File: config.mk
export PLATFORM = ihp-sg13g2
export DESIGN_NAME = psram_arbiter_flat
export DESIGN_NICKNAME = d
export VERILOG_FILES = /design/src/rtl/psram_arb_pkg.sv /design/src/rtl/psram_arbiter_if.sv /design/src/rtl/psram_arb_watchdog.sv /design/src/rtl/psram_arbiter.sv /design/src/flat_wrapper.sv
export SDC_FILE = /design/constraint.sdc
export NUM_CORES = 1
export LEC_CHECK = 0
export BUFFER_PORTS_ARGS = -buffer_cell sg13g2_buf_4
export CAP_MARGIN = 10
export CORE_ASPECT_RATIO = 2
export CORE_MARGIN = 20
export CORE_UTILIZATION = 52
export DETAILED_ROUTE_END_ITERATION = 8
export GPL_ROUTABILITY_DRIVEN = 0
export PLACE_DENSITY = 0.83
export SKIP_LAST_GASP = 1
export SYNTH_ARGS = -nofsm -noshare
export SYNTH_HDL_FRONTEND = slang
export SYNTH_SLANG_ARGS = --single-unit
File: constraint.sdc
create_clock -name clk_100mhz -period 2.2 [get_ports clk_100mhz]
set_clock_uncertainty 0.05 [all_clocks]
set_input_delay 0.22 -clock clk_100mhz [delete_from_list [all_inputs] [get_ports clk_100mhz]]
set_output_delay 0.22 -clock clk_100mhz [all_outputs]
set_load 0.02 [all_outputs]
File: src/rtl/psram_arb_pkg.sv
// psram_arb_pkg: shared types and constants for the PSRAM two-master arbiter.
//   state_e  - transaction FSM states (IDLE/ISSUE/WAIT/RESP)
//   owner_e  - which master currently owns the PSRAM port
//   ADDR_W / DATA_W - bus widths, ABORT_DATA - read data returned on a watchdog abort
package psram_arb_pkg;

  localparam int ADDR_W = 24;
  localparam int DATA_W = 16;
  localparam logic [DATA_W-1:0] ABORT_DATA = 16'hDEAD;

  typedef enum logic [1:0] {
    IDLE  = 2'd0,
    ISSUE = 2'd1,
    WAIT  = 2'd2,
    RESP  = 2'd3
  } state_e;

  typedef enum logic {
    OWN_CPU = 1'b0,
    OWN_VID = 1'b1
  } owner_e;

  // The fetcher normally wins; the CPU wins when the fetcher is idle or when the
  // fetcher has used up its allowance of consecutive grants while the CPU waited.
  function automatic logic cpu_wins(input logic cpu_req, input logic vid_req,
                                    input logic streak_full);
    return cpu_req & (~vid_req | streak_full);
  endfunction

endpackage

File: src/rtl/psram_arbiter_if.sv
// psram_arbiter_if: bundle of the CPU, display-fetcher and PSRAM-controller signals
// around the arbiter.
//   slave  modport - arbiter side (takes i_* in, drives o_*)
//   master modport - environment side (drives i_*, observes o_*)
interface psram_arbiter_if;

  logic                              i_cpu_req;
  logic                              i_cpu_we;
  logic [psram_arb_pkg::ADDR_W-1:0]  i_cpu_addr;
  logic [psram_arb_pkg::DATA_W-1:0]  i_cpu_wdata;
  logic                              o_cpu_gnt;
  logic                              o_cpu_done;
  logic [psram_arb_pkg::DATA_W-1:0]  o_cpu_rdata;

  logic                              i_vid_req;
  logic                              i_vid_we;
  logic [psram_arb_pkg::ADDR_W-1:0]  i_vid_addr;
  logic [psram_arb_pkg::DATA_W-1:0]  i_vid_wdata;
  logic                              o_vid_gnt;
  logic                              o_vid_done;
  logic [psram_arb_pkg::DATA_W-1:0]  o_vid_rdata;

  logic                              o_ps_stb;
  logic                              o_ps_we;
  logic [psram_arb_pkg::ADDR_W-1:0]  o_ps_addr;
  logic [psram_arb_pkg::DATA_W-1:0]  o_ps_din;
  logic                              i_ps_busy;
  logic                              i_ps_done;
  logic [psram_arb_pkg::DATA_W-1:0]  i_ps_dout;

  logic                              o_err;

  modport slave (
    input  i_cpu_req, i_cpu_we, i_cpu_addr, i_cpu_wdata,
    output o_cpu_gnt, o_cpu_done, o_cpu_rdata,
    input  i_vid_req, i_vid_we, i_vid_addr, i_vid_wdata,
    output o_vid_gnt, o_vid_done, o_vid_rdata,
    output o_ps_stb, o_ps_we, o_ps_addr, o_ps_din,
    input  i_ps_busy, i_ps_done, i_ps_dout,
    output o_err
  );

  modport master (
    output i_cpu_req, i_cpu_we, i_cpu_addr, i_cpu_wdata,
    input  o_cpu_gnt, o_cpu_done, o_cpu_rdata,
    output i_vid_req, i_vid_we, i_vid_addr, i_vid_wdata,
    input  o_vid_gnt, o_vid_done, o_vid_rdata,
    input  o_ps_stb, o_ps_we, o_ps_addr, o_ps_din,
    output i_ps_busy, i_ps_done, i_ps_dout,
    input  o_err
  );

endinterface

File: src/rtl/psram_arb_watchdog.sv
// psram_arb_watchdog: counts cycles spent waiting for the PSRAM controller.
//   clk_100mhz, rstn_i - clock, asynchronous active-low reset
//   load_i   - clear the count (start of a transaction)
//   count_i  - advance the count by one this cycle
//   expire_o - registered; high once TIMEOUT-1 counted cycles have elapsed, so the
//              owner sees the abort on the TIMEOUT-th waiting cycle
module psram_arb_watchdog #(
  parameter int TIMEOUT = 255
) (
  input  logic clk_100mhz,
  input  logic rstn_i,
  input  logic load_i,
  input  logic count_i,
  output logic expire_o
);

  localparam int CNT_W = $clog2(TIMEOUT + 1);
  localparam logic [CNT_W-1:0] LIMIT = CNT_W'(TIMEOUT - 1);

  logic [CNT_W-1:0] cnt_q, cnt_d;
  logic             expire_q, expire_d;

  // Next count: clear on load, saturate at the limit, otherwise step when counting.
  always_comb begin
    if (load_i) begin
      cnt_d = {CNT_W{1'b0}};
    end else if (count_i && (cnt_q != LIMIT)) begin
      cnt_d = cnt_q + CNT_W'(1);
    end else begin
      cnt_d = cnt_q;
    end
    expire_d = (cnt_d == LIMIT);
  end

  // Count and expiry flags.
  always_ff @(posedge clk_100mhz or negedge rstn_i) begin
    if (!rstn_i) begin
      cnt_q    <= {CNT_W{1'b0}};
      expire_q <= 1'b0;
    end else begin
      cnt_q    <= cnt_d;
      expire_q <= expire_d;
    end
  end

  assign expire_o = expire_q;

endmodule

File: src/rtl/psram_arbiter.sv
// psram_arbiter: shares one PSRAM controller port between the CPU and the display
// line fetcher, one whole transaction at a time.
//   clk_100mhz, rstn_i - clock, asynchronous active-low reset (shared with the controller)
//   bus (psram_arbiter_if.slave) - CPU and fetcher request/grant/done/data, PSRAM
//        strobe/operands/busy/done/data, and the o_err abort pulse
// The fetcher has priority; after MAX_BURST consecutive fetcher grants taken while
// the CPU was requesting, the CPU is granted next.
// Optional build macro PSRAM_ARB_TIMEOUT_EN: adds a watchdog that aborts a WAIT after
// TIMEOUT cycles, returning ABORT_DATA to the owner and pulsing o_err. Without it the
// wait is unbounded and o_err stays low.
module psram_arbiter
  import psram_arb_pkg::*;
#(
  parameter int MAX_BURST = 4,
  parameter int TIMEOUT   = 255
) (
  input  logic           clk_100mhz,
  input  logic           rstn_i,
  psram_arbiter_if.slave bus
);

  localparam logic [2:0] STREAK_MAX = 3'(MAX_BURST);

  state_e              state_q, state_d;
  owner_e              owner_q, owner_d;
  logic [2:0]          streak_q, streak_d;
  logic                cpu_gnt_q, cpu_gnt_d, vid_gnt_q, vid_gnt_d;
  logic                cpu_done_q, cpu_done_d, vid_done_q, vid_done_d;
  logic [DATA_W-1:0]   cpu_rdata_q, cpu_rdata_d, vid_rdata_q, vid_rdata_d;
  logic                ps_stb_q, ps_stb_d, ps_we_q, ps_we_d;
  logic [ADDR_W-1:0]   ps_addr_q, ps_addr_d;
  logic [DATA_W-1:0]   ps_din_q, ps_din_d;
  logic                err_q, err_d;
  logic                wd_load_s, wd_count_s, wd_expire_s;

  // Transaction FSM next-state, arbitration and response capture.
  always_comb begin
    state_d     = state_q;
    owner_d     = owner_q;
    streak_d    = streak_q;
    cpu_gnt_d   = cpu_gnt_q;
    vid_gnt_d   = vid_gnt_q;
    cpu_done_d  = 1'b0;
    vid_done_d  = 1'b0;
    cpu_rdata_d = cpu_rdata_q;
    vid_rdata_d = vid_rdata_q;
    ps_stb_d    = 1'b0;
    ps_we_d     = ps_we_q;
    ps_addr_d   = ps_addr_q;
    ps_din_d    = ps_din_q;
    err_d       = 1'b0;
    wd_load_s   = 1'b0;
    wd_count_s  = 1'b0;
    case (state_q)
      IDLE: begin
        if ((bus.i_cpu_req || bus.i_vid_req) && !bus.i_ps_busy) begin
          ps_stb_d = 1'b1;
          state_d  = ISSUE;
          if (cpu_wins(bus.i_cpu_req, bus.i_vid_req, streak_q >= STREAK_MAX)) begin
            owner_d   = OWN_CPU;
            cpu_gnt_d = 1'b1;
            ps_we_d   = bus.i_cpu_we;
            ps_addr_d = bus.i_cpu_addr;
            ps_din_d  = bus.i_cpu_wdata;
            streak_d  = 3'd0;
          end else begin
            owner_d   = OWN_VID;
            vid_gnt_d = 1'b1;
            ps_we_d   = bus.i_vid_we;
            ps_addr_d = bus.i_vid_addr;
            ps_din_d  = bus.i_vid_wdata;
            // Only grants taken at the CPU's expense count towards the streak.
            if (bus.i_cpu_req) begin
              streak_d = streak_q + 3'd1;
            end else begin
              streak_d = 3'd0;
            end
          end
        end else begin
          state_d = IDLE;
        end
      end
      ISSUE: begin
        wd_load_s = 1'b1;
        state_d   = WAIT;
      end
      WAIT: begin
        wd_count_s = 1'b1;
        if (bus.i_ps_done) begin
          state_d = RESP;
          if (owner_q == OWN_CPU) begin
            cpu_rdata_d = bus.i_ps_dout;
            cpu_done_d  = 1'b1;
          end else begin
            vid_rdata_d = bus.i_ps_dout;
            vid_done_d  = 1'b1;
          end
        end else if (wd_expire_s) begin
          state_d = RESP;
          err_d   = 1'b1;
          if (owner_q == OWN_CPU) begin
            cpu_rdata_d = ABORT_DATA;
            cpu_done_d  = 1'b1;
          end else begin
            vid_rdata_d = ABORT_DATA;
            vid_done_d  = 1'b1;
          end
        end else begin
          state_d = WAIT;
        end
      end
      RESP: begin
        cpu_gnt_d = 1'b0;
        vid_gnt_d = 1'b0;
        state_d   = IDLE;
      end
      default: begin
        cpu_gnt_d = 1'b0;
        vid_gnt_d = 1'b0;
        state_d   = IDLE;
      end
    endcase
  end

  // State and registered outputs.
  always_ff @(posedge clk_100mhz or negedge rstn_i) begin
    if (!rstn_i) begin
      state_q     <= IDLE;
      owner_q     <= OWN_CPU;
      streak_q    <= 3'd0;
      cpu_gnt_q   <= 1'b0;
      vid_gnt_q   <= 1'b0;
      cpu_done_q  <= 1'b0;
      vid_done_q  <= 1'b0;
      cpu_rdata_q <= 16'h0000;
      vid_rdata_q <= 16'h0000;
      ps_stb_q    <= 1'b0;
      ps_we_q     <= 1'b0;
      ps_addr_q   <= 24'h000000;
      ps_din_q    <= 16'h0000;
      err_q       <= 1'b0;
    end else begin
      state_q     <= state_d;
      owner_q     <= owner_d;
      streak_q    <= streak_d;
      cpu_gnt_q   <= cpu_gnt_d;
      vid_gnt_q   <= vid_gnt_d;
      cpu_done_q  <= cpu_done_d;
      vid_done_q  <= vid_done_d;
      cpu_rdata_q <= cpu_rdata_d;
      vid_rdata_q <= vid_rdata_d;
      ps_stb_q    <= ps_stb_d;
      ps_we_q     <= ps_we_d;
      ps_addr_q   <= ps_addr_d;
      ps_din_q    <= ps_din_d;
      err_q       <= err_d;
    end
  end

`ifdef PSRAM_ARB_TIMEOUT_EN
  psram_arb_watchdog #(
    .TIMEOUT(TIMEOUT)
  ) u_watchdog (
    .clk_100mhz(clk_100mhz),
    .rstn_i    (rstn_i),
    .load_i    (wd_load_s),
    .count_i   (wd_count_s),
    .expire_o  (wd_expire_s)
  );
`else
  // No watchdog: the wait never aborts, so err_q can never be set.
  logic [33:0] timeout_unused_s;
  assign wd_expire_s      = 1'b0;
  assign timeout_unused_s = {wd_load_s, wd_count_s, 32'(TIMEOUT)};
`endif

  assign bus.o_cpu_gnt   = cpu_gnt_q;
  assign bus.o_cpu_done  = cpu_done_q;
  assign bus.o_cpu_rdata = cpu_rdata_q;
  assign bus.o_vid_gnt   = vid_gnt_q;
  assign bus.o_vid_done  = vid_done_q;
  assign bus.o_vid_rdata = vid_rdata_q;
  assign bus.o_ps_stb    = ps_stb_q;
  assign bus.o_ps_we     = ps_we_q;
  assign bus.o_ps_addr   = ps_addr_q;
  assign bus.o_ps_din    = ps_din_q;
  assign bus.o_err       = err_q;

endmodule

File: src/flat_wrapper.sv
// flat-port wrapper written by rule: the top's interface ports become plain ports
module psram_arbiter_flat import psram_arb_pkg::*;
#(
  parameter int MAX_BURST = 4,
  parameter int TIMEOUT   = 255
)
  (clk_100mhz, rstn_i, bus_i_cpu_req, bus_i_cpu_we, bus_i_cpu_addr, bus_i_cpu_wdata, bus_o_cpu_gnt, bus_o_cpu_done, bus_o_cpu_rdata, bus_i_vid_req, bus_i_vid_we, bus_i_vid_addr, bus_i_vid_wdata, bus_o_vid_gnt, bus_o_vid_done, bus_o_vid_rdata, bus_o_ps_stb, bus_o_ps_we, bus_o_ps_addr, bus_o_ps_din, bus_i_ps_busy, bus_i_ps_done, bus_i_ps_dout, bus_o_err);
  psram_arbiter_if bus_i ();
  input  logic clk_100mhz;
  input  logic rstn_i;
  input wire logic [$bits(bus_i.i_cpu_req)-1:0] bus_i_cpu_req;
  input wire logic [$bits(bus_i.i_cpu_we)-1:0] bus_i_cpu_we;
  input wire logic [$bits(bus_i.i_cpu_addr)-1:0] bus_i_cpu_addr;
  input wire logic [$bits(bus_i.i_cpu_wdata)-1:0] bus_i_cpu_wdata;
  output wire logic [$bits(bus_i.o_cpu_gnt)-1:0] bus_o_cpu_gnt;
  output wire logic [$bits(bus_i.o_cpu_done)-1:0] bus_o_cpu_done;
  output wire logic [$bits(bus_i.o_cpu_rdata)-1:0] bus_o_cpu_rdata;
  input wire logic [$bits(bus_i.i_vid_req)-1:0] bus_i_vid_req;
  input wire logic [$bits(bus_i.i_vid_we)-1:0] bus_i_vid_we;
  input wire logic [$bits(bus_i.i_vid_addr)-1:0] bus_i_vid_addr;
  input wire logic [$bits(bus_i.i_vid_wdata)-1:0] bus_i_vid_wdata;
  output wire logic [$bits(bus_i.o_vid_gnt)-1:0] bus_o_vid_gnt;
  output wire logic [$bits(bus_i.o_vid_done)-1:0] bus_o_vid_done;
  output wire logic [$bits(bus_i.o_vid_rdata)-1:0] bus_o_vid_rdata;
  output wire logic [$bits(bus_i.o_ps_stb)-1:0] bus_o_ps_stb;
  output wire logic [$bits(bus_i.o_ps_we)-1:0] bus_o_ps_we;
  output wire logic [$bits(bus_i.o_ps_addr)-1:0] bus_o_ps_addr;
  output wire logic [$bits(bus_i.o_ps_din)-1:0] bus_o_ps_din;
  input wire logic [$bits(bus_i.i_ps_busy)-1:0] bus_i_ps_busy;
  input wire logic [$bits(bus_i.i_ps_done)-1:0] bus_i_ps_done;
  input wire logic [$bits(bus_i.i_ps_dout)-1:0] bus_i_ps_dout;
  output wire logic [$bits(bus_i.o_err)-1:0] bus_o_err;
  assign bus_i.i_cpu_req = bus_i_cpu_req;
  assign bus_i.i_cpu_we = bus_i_cpu_we;
  assign bus_i.i_cpu_addr = bus_i_cpu_addr;
  assign bus_i.i_cpu_wdata = bus_i_cpu_wdata;
  assign bus_o_cpu_gnt = bus_i.o_cpu_gnt;
  assign bus_o_cpu_done = bus_i.o_cpu_done;
  assign bus_o_cpu_rdata = bus_i.o_cpu_rdata;
  assign bus_i.i_vid_req = bus_i_vid_req;
  assign bus_i.i_vid_we = bus_i_vid_we;
  assign bus_i.i_vid_addr = bus_i_vid_addr;
  assign bus_i.i_vid_wdata = bus_i_vid_wdata;
  assign bus_o_vid_gnt = bus_i.o_vid_gnt;
  assign bus_o_vid_done = bus_i.o_vid_done;
  assign bus_o_vid_rdata = bus_i.o_vid_rdata;
  assign bus_o_ps_stb = bus_i.o_ps_stb;
  assign bus_o_ps_we = bus_i.o_ps_we;
  assign bus_o_ps_addr = bus_i.o_ps_addr;
  assign bus_o_ps_din = bus_i.o_ps_din;
  assign bus_i.i_ps_busy = bus_i_ps_busy;
  assign bus_i.i_ps_done = bus_i_ps_done;
  assign bus_i.i_ps_dout = bus_i_ps_dout;
  assign bus_o_err = bus_i.o_err;
  psram_arbiter #(.MAX_BURST(MAX_BURST), .TIMEOUT(TIMEOUT)) u_core (.clk_100mhz(clk_100mhz), .rstn_i(rstn_i), .bus(bus_i));
endmodule
==> results of run 1 <==
logic make-up (layout without fill, tap and decap cells):
logic type / count (synthesis) / count (layout) / synth area share
mux: 117 / 117 / 0.315
flops: 84 / 84 / 0.608
simple gates: 16 / 16 / 0.0233
buf+inv: 15 / 243 / 0.0426
compound gates: 6 / 6 / 0.00804
other cells: 1 / 1 / 0.00107
xor+xnor: 1 / 1 / 0.00214
metrics by stage:
| stage | instance area, sq um | cells | worst slack [ns] | hold WS [ns] | total power [mW] |
|---|---|---|---|---|---|
| after floorplan | 6770 | 240 | 1.16 | 0.230 | 4.46 |
| after global placement | 9370 | 439 | 0.854 | 0.243 | 5.55 |
| after detailed placement | 9370 | 439 | 0.789 | 0.239 | 5.61 |
| after CTS | 10200 | 468 | 0.801 | 0.0494 | 7.23 |
| after global routing | 10200 | 468 | 0.649 | 0.0477 | 7.43 |
| final | 10200 | 468 | 0.799 | 0.0576 | 7.17 |
flip-flops by register name, summed over array words and instances (netlist names):
name	flops
u_core.bus.o_ps_addr	24
u_core.bus.o_cpu_rdata	16
u_core.bus.o_ps_din	16
u_core.bus.o_vid_rdata	16
u_core.streak_q	3
u_core.state_q	2
u_core.bus.o_cpu_done	1
u_core.bus.o_cpu_gnt	1
u_core.bus.o_ps_stb	1
u_core.bus.o_ps_we	1
u_core.bus.o_vid_done	1
u_core.bus.o_vid_gnt	1
u_core.owner_q	1
worst register-to-register path: stages, from the launching register on:
cell      delay, ns
dfrbpq_1       0.23
nor3_1         0.18
nand2b_2       0.14
inv_4          0.07
buf_1          0.17
buf_1          0.24
mux2_1         0.21
synth_stat cells, types with 2 or more instances:
| cell type | count | area (sq um) |
|---|---|---|
| mux2_1 | 110 | 2000 |
| dfrbpq_1 | 84 | 4120 |
| buf_8 | 10 | 236 |
| mux2_2 | 7 | 140 |
| a21oi_1 | 4 | 36.3 |
| nand2_1 | 4 | 29.0 |
| buf_4 | 2 | 29.0 |
| o21ai_1 | 2 | 18.1 |
final cells by class:
type | instances | area, sq um
Fill cell | 436 | 2240
Timing Repair Buffer | 212 | 2860
Tie cell | 1 | 7.26
Clock inverter | 12 | 65.3
Sequential cell | 84 | 4120
Inverter | 2 | 16.3
Multi-Input combinational cell | 140 | 2360
Clock buffer | 17 | 749
how the worst max path moves through the flow:
| stage | start | to | slack, ns | depth (start not counted) |
|---|---|---|---|---|
| final | u_core.state_q[0]$_DFF_PN0_ | u_core.bus.o_ps_addr[18]$_DFFE_PN0P_ | 0.80 | 6 |
| after global routing | u_core.state_q[0]$_DFF_PN0_ | u_core.bus.o_ps_addr[19]$_DFFE_PN0P_ | 0.65 | 6 |
| after CTS | u_core.state_q[0]$_DFF_PN0_ | u_core.bus.o_ps_addr[19]$_DFFE_PN0P_ | 0.80 | 6 |
| after detailed placement | bus_i_ps_busy | u_core.bus.o_ps_addr[19]$_DFFE_PN0P_ | 0.79 | 7 |
| after global placement | bus_i_ps_busy | u_core.bus.o_ps_addr[15]$_DFFE_PN0P_ | 0.85 | 7 |
| after floorplan | u_core.state_q[1]$_DFF_PN0_ | u_core.bus.o_cpu_rdata[0]$_DFFE_PN0P_ | 1.16 | 5 |
per-layer routing:
layer / part of all wire / vias to the layer above / GRT usage
Metal1: - / 1372 / -
Metal2: 0.63 / 1176 / 0.283
Metal3: 0.36 / 19 / 0.120
Metal4: 0.0089 / 0 / 0
Metal5: 0 / - / 0
power breakdown:
part           internal, mW  switching [mW]
Sequential             3.08           0.299
Combinational          1.27           0.921
Clock                  1.10           0.485
Total                  5.46            1.70
==> results.txt, run 1 <==
----------------------------------------------------
[Pwr]
  Pwr Density ... 704 nW/um^2
  Peak VDD IR ... 8.14 mV
  Static leakage ... 251 nW

[Floorplanning]
  Area of the die ... between 20000 and 25000 sq um
  TAP cells ... 0
  Effective utilization at floorplan ... 0.545
  Horizontal extent of the die ... between 100 and 150 microns
  Placeable core region ... between 10000 and 15000 sq um
  Top-level I/O count ... approximately 180
  Rows ... roughly 40
  Vertical die dimension ... between 200 and 250 microns

[Clocking]
  Clock latency of the later-clocked register in the worst-skew pair ... 0.29 ns
  CTS Hold Bufs ... 0
  Cells resized by post-CTS repair ... 0
  Total number of H-tree levels ... 4
  Clock tree sinks ... 84
  Number of buffers created by CTS ... 17
  Buffer depth of the longest clock path ... 2
  Root cell of the clock tree ... buf_8
  CTS tree ... done
  Clock Pin Slew Worst Setup and Hold Paths ... ~0.03 ns
  Setup fix buffers added after clock tree synthesis ... 0

[Layout]
  Most common cell after layout, fill and taps aside ... buf_4
  Count of antenna diodes in the layout ... 0
  Fraction of layout cells with a size suffix above 1 ... 0.457
  Final net count ... 562
  Layout Area Growth over Synthesis ... 50.3%
  Fin util ... 0.819
  Commonest non-fill, non-tap cells in the layout ... 182 x buf_4, 110 x mux2_1, 84 x dfrbpq_1, 27 x buf_1, 16 x buf_16

[Place]
  DP Wirelength ... 13.8 mm
  IO Port Bufs ... 181

[STA]
  Fin. max-slew vios ... 0
  Number of max-fanout violations in the final report ... 1
  Headroom to the max-slew limit ... 0.896
  Setup repair after global routing missed its margin ... no
  Final count of negative-setup-slack endpoints ... 0
  Highest Clock Rate ... approximately 710 MHz
  Period utilisation layout ... 0.637
  Final worst path period need ... 1.40 ns
  Worst slew pin tran ... roughly 0.26 ns
  Setup TNS ... 0 ns
  Final Hold Violating Endpoints ... 0

[Critical path]
  CP cell instances ... nor3_1 > nand2b_2 > inv_4 > buf_1 > buf_1 > mux2_1
  Data required time at the worst endpoint ... approximately 2.3 ns
  Critical path class ... reg2reg
  Cell with the largest stage delay on the worst path ... buf_1
  Startpoint of the most critical register-to-register path ... u_core.state_q[0]$_DFF_PN0_
  Startpoint class of the critical path ... flip-flop
  Crit Reg-Reg Endpoint ... u_core.bus.o_ps_addr[18]$_DFFE_PN0P_
  Most used cell along the critical path ... buf_1
  Worst-case register-to-register setup slack ... roughly 0.8 ns
  Worst Reg-to-Reg Cells ... 6
  Worst Setup End Kind ... flip-flop
  Arrival time at the worst endpoint ... roughly 1.5 ns
  Worst stage delay on the critical path ... approximately 0.24 ns
  Buffers plus inverters on the worst setup path ... 3
  Crit path max-delay family ... buffers and inverters
  Critical path peak fanout ... 8

[Outcome]
  Outcome ... finished, violations left
  Failing checks ... max-fanout violations

[Min path]
  Count of cells along the worst hold path ... 3
  Worst Hold Path EP ... u_core.state_q[0]$_DFF_PN0_
  Class of the tightest hold or removal check ... in2reg
  Hold Path Origin ... bus_i_ps_done

[Drt]
  Total length of routed Metal3 wires ... 5.99 mm
  Detailed-route via count ... 2567
  Drt wl/cell ... about 35 microns
  Detailed Routing Iterations Pass 1 ... 4
  DR vias/cell ... around 5.5
  Antenna violation net count after detailed routing ... 0
  Detailed-route DRC error count ... 0
  Total routed wire length on the Metal2 layer ... about 10 mm
  Metal4 wire length ... between 100 and 150 microns
  Violation count after the first detailed-route iteration ... about 130
  DRT Wirelength ... 16.5 mm

[Logic synthesis]
  Syn Nets ... 344
  Count of state elements after synthesis ... between 80 and 90
  Synthesized area ... ~6800 sq um
  Number of warnings reported in the yosys synthesis log ... 1
  Average cell area after synthesis ... 28.2 sq um
  Leading register cell type out of synthesis ... dfrbpq_1
  Number of different library cells in the post-synthesis netlist ... 25
  Sequential share of the synthesized area ... 0.608
  Cells after Synth ... 240

[GRT]
  Pin count of the biggest net entering global routing ... 17
  Global-route wire length before repair ... between 20 and 25 mm
  Number of global-route vias before repair ... approximately 2800
  Total global-route track usage ... 0.0959
  Antenna violations before repair ... 0
  Congestion Overflow GR ... 0

[Job]
  MaxCap Viol Count ... 0

----------------------------------------------------
No activity file was read; power rests on OpenSTA's default activity.
==> inputs of run 2 (changes only) <==
CORE_UTILIZATION = 44   (was 52)
PLACE_DENSITY = 0.74   (was 0.83)
clock period = 1.1 ns   (was 2.2 ns; I/O delays follow)
==> run 2 against run 1 <==
Against the previous run: the flow still finishes with violations (max-fanout violations); global-route usage fell by 1.1 points; clock-buffer cell count did not move; utilization fell by 8.2 points; clock power rose by 99%; critical path depth rose by 2; die area rose by 13%; via count rose by 5.1%; cell count rose by 6.8%; largest power group unchanged.
==> results.txt, run 2 (synthesis results as in run 1) <==
----------------------------------------------------
[Critical path]
  Buffers plus inverters on the worst setup path ... 4 (+1)
  Crit path max-delay family ... buffers and inverters
  Critical path class ... in2reg
  CP cell instances ... dlygate4sd3_1 > buf_4 > nand2b_1 > and2_2 > buf_8 > buf_8 > mux2_1 > mux2_1
  Cell with the largest stage delay on the worst path ... dlygate4sd3_1
  Worst-case register-to-register setup slack ... 0.05 ns (-0.75 ns)
  Worst Setup End Kind ... flip-flop
  Arrival time at the worst endpoint ... 1.22 ns (-0.31 ns)
  Startpoint class of the critical path ... primary input
  Data required time at the worst endpoint ... 1.23 ns (-1.09 ns)
  Critical path peak fanout ... 8 (unchanged)
  Worst stage delay on the critical path ... 0.36 ns (+0.12 ns)

[Floorplanning]
  Rows ... 45 (+9.8%)
  Placeable core region ... 14900 sq um (+20%)
  Horizontal extent of the die ... 128 microns (+5.8%)
  Vertical die dimension ... 215 microns (+7.0%)
  Top-level I/O count ... 183 (unchanged)
  Area of the die ... 27500 sq um (+13%)
  Effective utilization at floorplan ... 0.456 (-0.0894)
  TAP cells ... 0 (unchanged)

[Place]
  IO Port Bufs ... 181 (unchanged)
  Placed insts ... 450 (+2.5%)
  Cell area after placement ... 9750 sq um (+4.1%)
  DP Wirelength ... 13.6 mm (-1.6%)

[Clocking]
  Total number of H-tree levels ... 4 (unchanged)
  Buffer depth of the longest clock path ... 2 (unchanged)
  Number of buffers created by CTS ... 17 (unchanged)
  Clock Pin Slew Worst Setup and Hold Paths ... 0.03 ns (about the same)
  CTS tree ... done
  Root cell of the clock tree ... buf_8
  Clock latency of the later-clocked register in the worst-skew pair ... 0.29 ns (about the same)
  Clock tree sinks ... 84 (unchanged)

[Drt]
  Detailed-route via count ... 2697 (+5.1%)
  Detailed-route DRC error count ... 0 (unchanged)
  DRT Wirelength ... 16.5 mm (+0.30%)
  Violation count after the first detailed-route iteration ... 107 (-16%)
  Drt wl/cell ... 33.1 microns (-6.1%)
  Detailed Routing Iterations Pass 1 ... 4 (unchanged)
  Antenna violation net count after detailed routing ... 0 (unchanged)
  DR vias/cell ... 5.39 (-1.7%)

[STA]
  Worst slew pin tran ... 0.241 ns (-0.0189 ns)
  Period utilisation layout ... 0.991
  Number of max-fanout violations in the final report ... 1 (unchanged)
  Final count of negative-setup-slack endpoints ... 0 (unchanged)
  Setup repair after global routing missed its margin ... yes
  Fin. max-slew vios ... 0 (unchanged)
  Headroom to the max-slew limit ... 0.904 (+0.00753)
  Final Hold Violating Endpoints ... 0 (unchanged)
  Final worst path period need ... about 1.1 ns
  Highest Clock Rate ... 917 MHz

[Layout]
  Most common cell after layout, fill and taps aside ... buf_4
  Final net count ... 594 (+5.7%)
  Count of antenna diodes in the layout ... 0 (unchanged)
  Number of flip-flops under the largest register name ... 24 (unchanged)
  Fraction of layout cells with a size suffix above 1 ... 0.482 (+0.0247)
  Final cell count without fillers ... 500 (+6.8%)
  Fin util ... 0.737 (-0.0824)
  Commonest non-fill, non-tap cells in the layout ... 183 x buf_4, 110 x mux2_1, 83 x dfrbpq_1, 20 x dlygate4sd3_1, 18 x buf_16
  Post-route cell area ... 11000 sq um (+7.6%)
  Layout Area Growth over Synthesis ... 61.7%

[GRT]
  Congestion Overflow GR ... 0 (unchanged)
  Total global-route track usage ... 0.0848 (-0.0112)
  Number of global-route vias before repair ... 3030 (+7.3%)
  Global-route wire length before repair ... 24.3 mm (+3.0%)
  Pin count of the biggest net entering global routing ... 17 (unchanged)
  Antenna violations before repair ... 0 (unchanged)

[Pwr]
  Part of the total power dissipated in sequential elements ... 0.460 (-0.012)
  Pwr Density ... 1340 nW/um^2 (+90%)
  Relative contribution of combinational cells to total power ... 0.323 (+0.017)
  Overall power after layout ... 14.6 mW (+100%)
  Static leakage ... 372 nW (+48%)
  Clock share of power ... 0.217 (-0.005)
  Net switching power figure ... 3.42 mW (+100%)
  P_int ... 11.2 mW (+110%)
  Switch share ... 0.234 (-0.00401)
  Peak VDD IR ... 9.80 mV (+20%)

[Min path]
  Class of the tightest hold or removal check ... in2reg

[Outcome]
  Outcome ... finished, violations left
  Failing checks ... max-fanout violations

[Job]
  MaxCap Viol Count ... 0 (unchanged)

----------------------------------------------------
run 2: path summary, 6_finish.rpt:
check,start,to,depth (start not counted)
max,bus_i_vid_req,u_core.bus.o_ps_din[0]$_DFFE_PN0P_,8
min,bus_i_ps_busy,u_core.streak_q[0]$_DFFE_PN0P_,3
max reg2reg,u_core.state_q[1]$_DFF_PN0_,u_core.bus.o_vid_rdata[1]$_DFFE_PN0P_,4
min reg2reg,u_core.bus.o_cpu_gnt$_DFFE_PN0P_,u_core.bus.o_cpu_gnt$_DFFE_PN0P_,2
max in group asynchronous,rstn_i,u_core.bus.o_ps_din[14]$_DFFE_PN0P_,4
min in group asynchronous,rstn_i,u_core.bus.o_ps_din[2]$_DFFE_PN0P_,2
run 2: stage by stage:
stage / hold WS, ns / setup slack [ns] / TNS [ns]
after floorplan: 0.157 / 0.0592 / 0
after global placement: 0.238 / 0.0240 / 0
after detailed placement: 0.231 / -0.00366 / -0.00366
after CTS: 0.0235 / 0.0127 / 0
after global routing: 0.0281 / -0.0126 / -0.0738
final: 0.0382 / 0.00950 / 0
run 2: routing by layer:
layer | wire [microns] | up-vias | GRT usage
Metal1 | - | 1442 | -
Metal2 | 9840 | 1227 | 0.241
Metal3 | 6510 | 28 | 0.114
Metal4 | 195 | 0 | 0
Metal5 | 0 | - | 0
run 2: final cells by class:
cell class              count  area (sq um)
flip-flops and latches     84          4120
clock buffers              17           749
tie cells                   1          7.26
fillers                   606          3910
multi-input cells         140          2360
repair buffers            244          3630
inverters                   2          16.3
clock inverters            12          65.3
run 2: power by group through the flow:
stage | combinational [mW] | clock, mW | sequential, mW
4_1_cts | 4.77 | 3.23 | 6.76
3_3_place_gp | 4.64 | 0 | 6.75
6_report | 4.73 | 3.17 | 6.73
3_5_place_dp | 4.70 | 0 | 6.78
5_1_grt | 5.02 | 3.33 | 6.87
2_1_floorplan | 1.52 | 0 | 7.40
run 2: worst reg2reg max path, stage delays in order (launching register included):
cell	delay [ns]
dfrbpq_1	0.21
nor2b_2	0.13
and3_1	0.25
buf_8	0.14
mux2_1	0.16
run 2: what timing repair did:
item | in CTS | in global routing
gates resized for setup | 2 | 6
hold buffers | 20 | 0
pin swaps | 0 | 2
endpoints found under the hold margin | 35 | 0
setup buffers | 0 | 1
setup endpoints to repair | 10 | 34
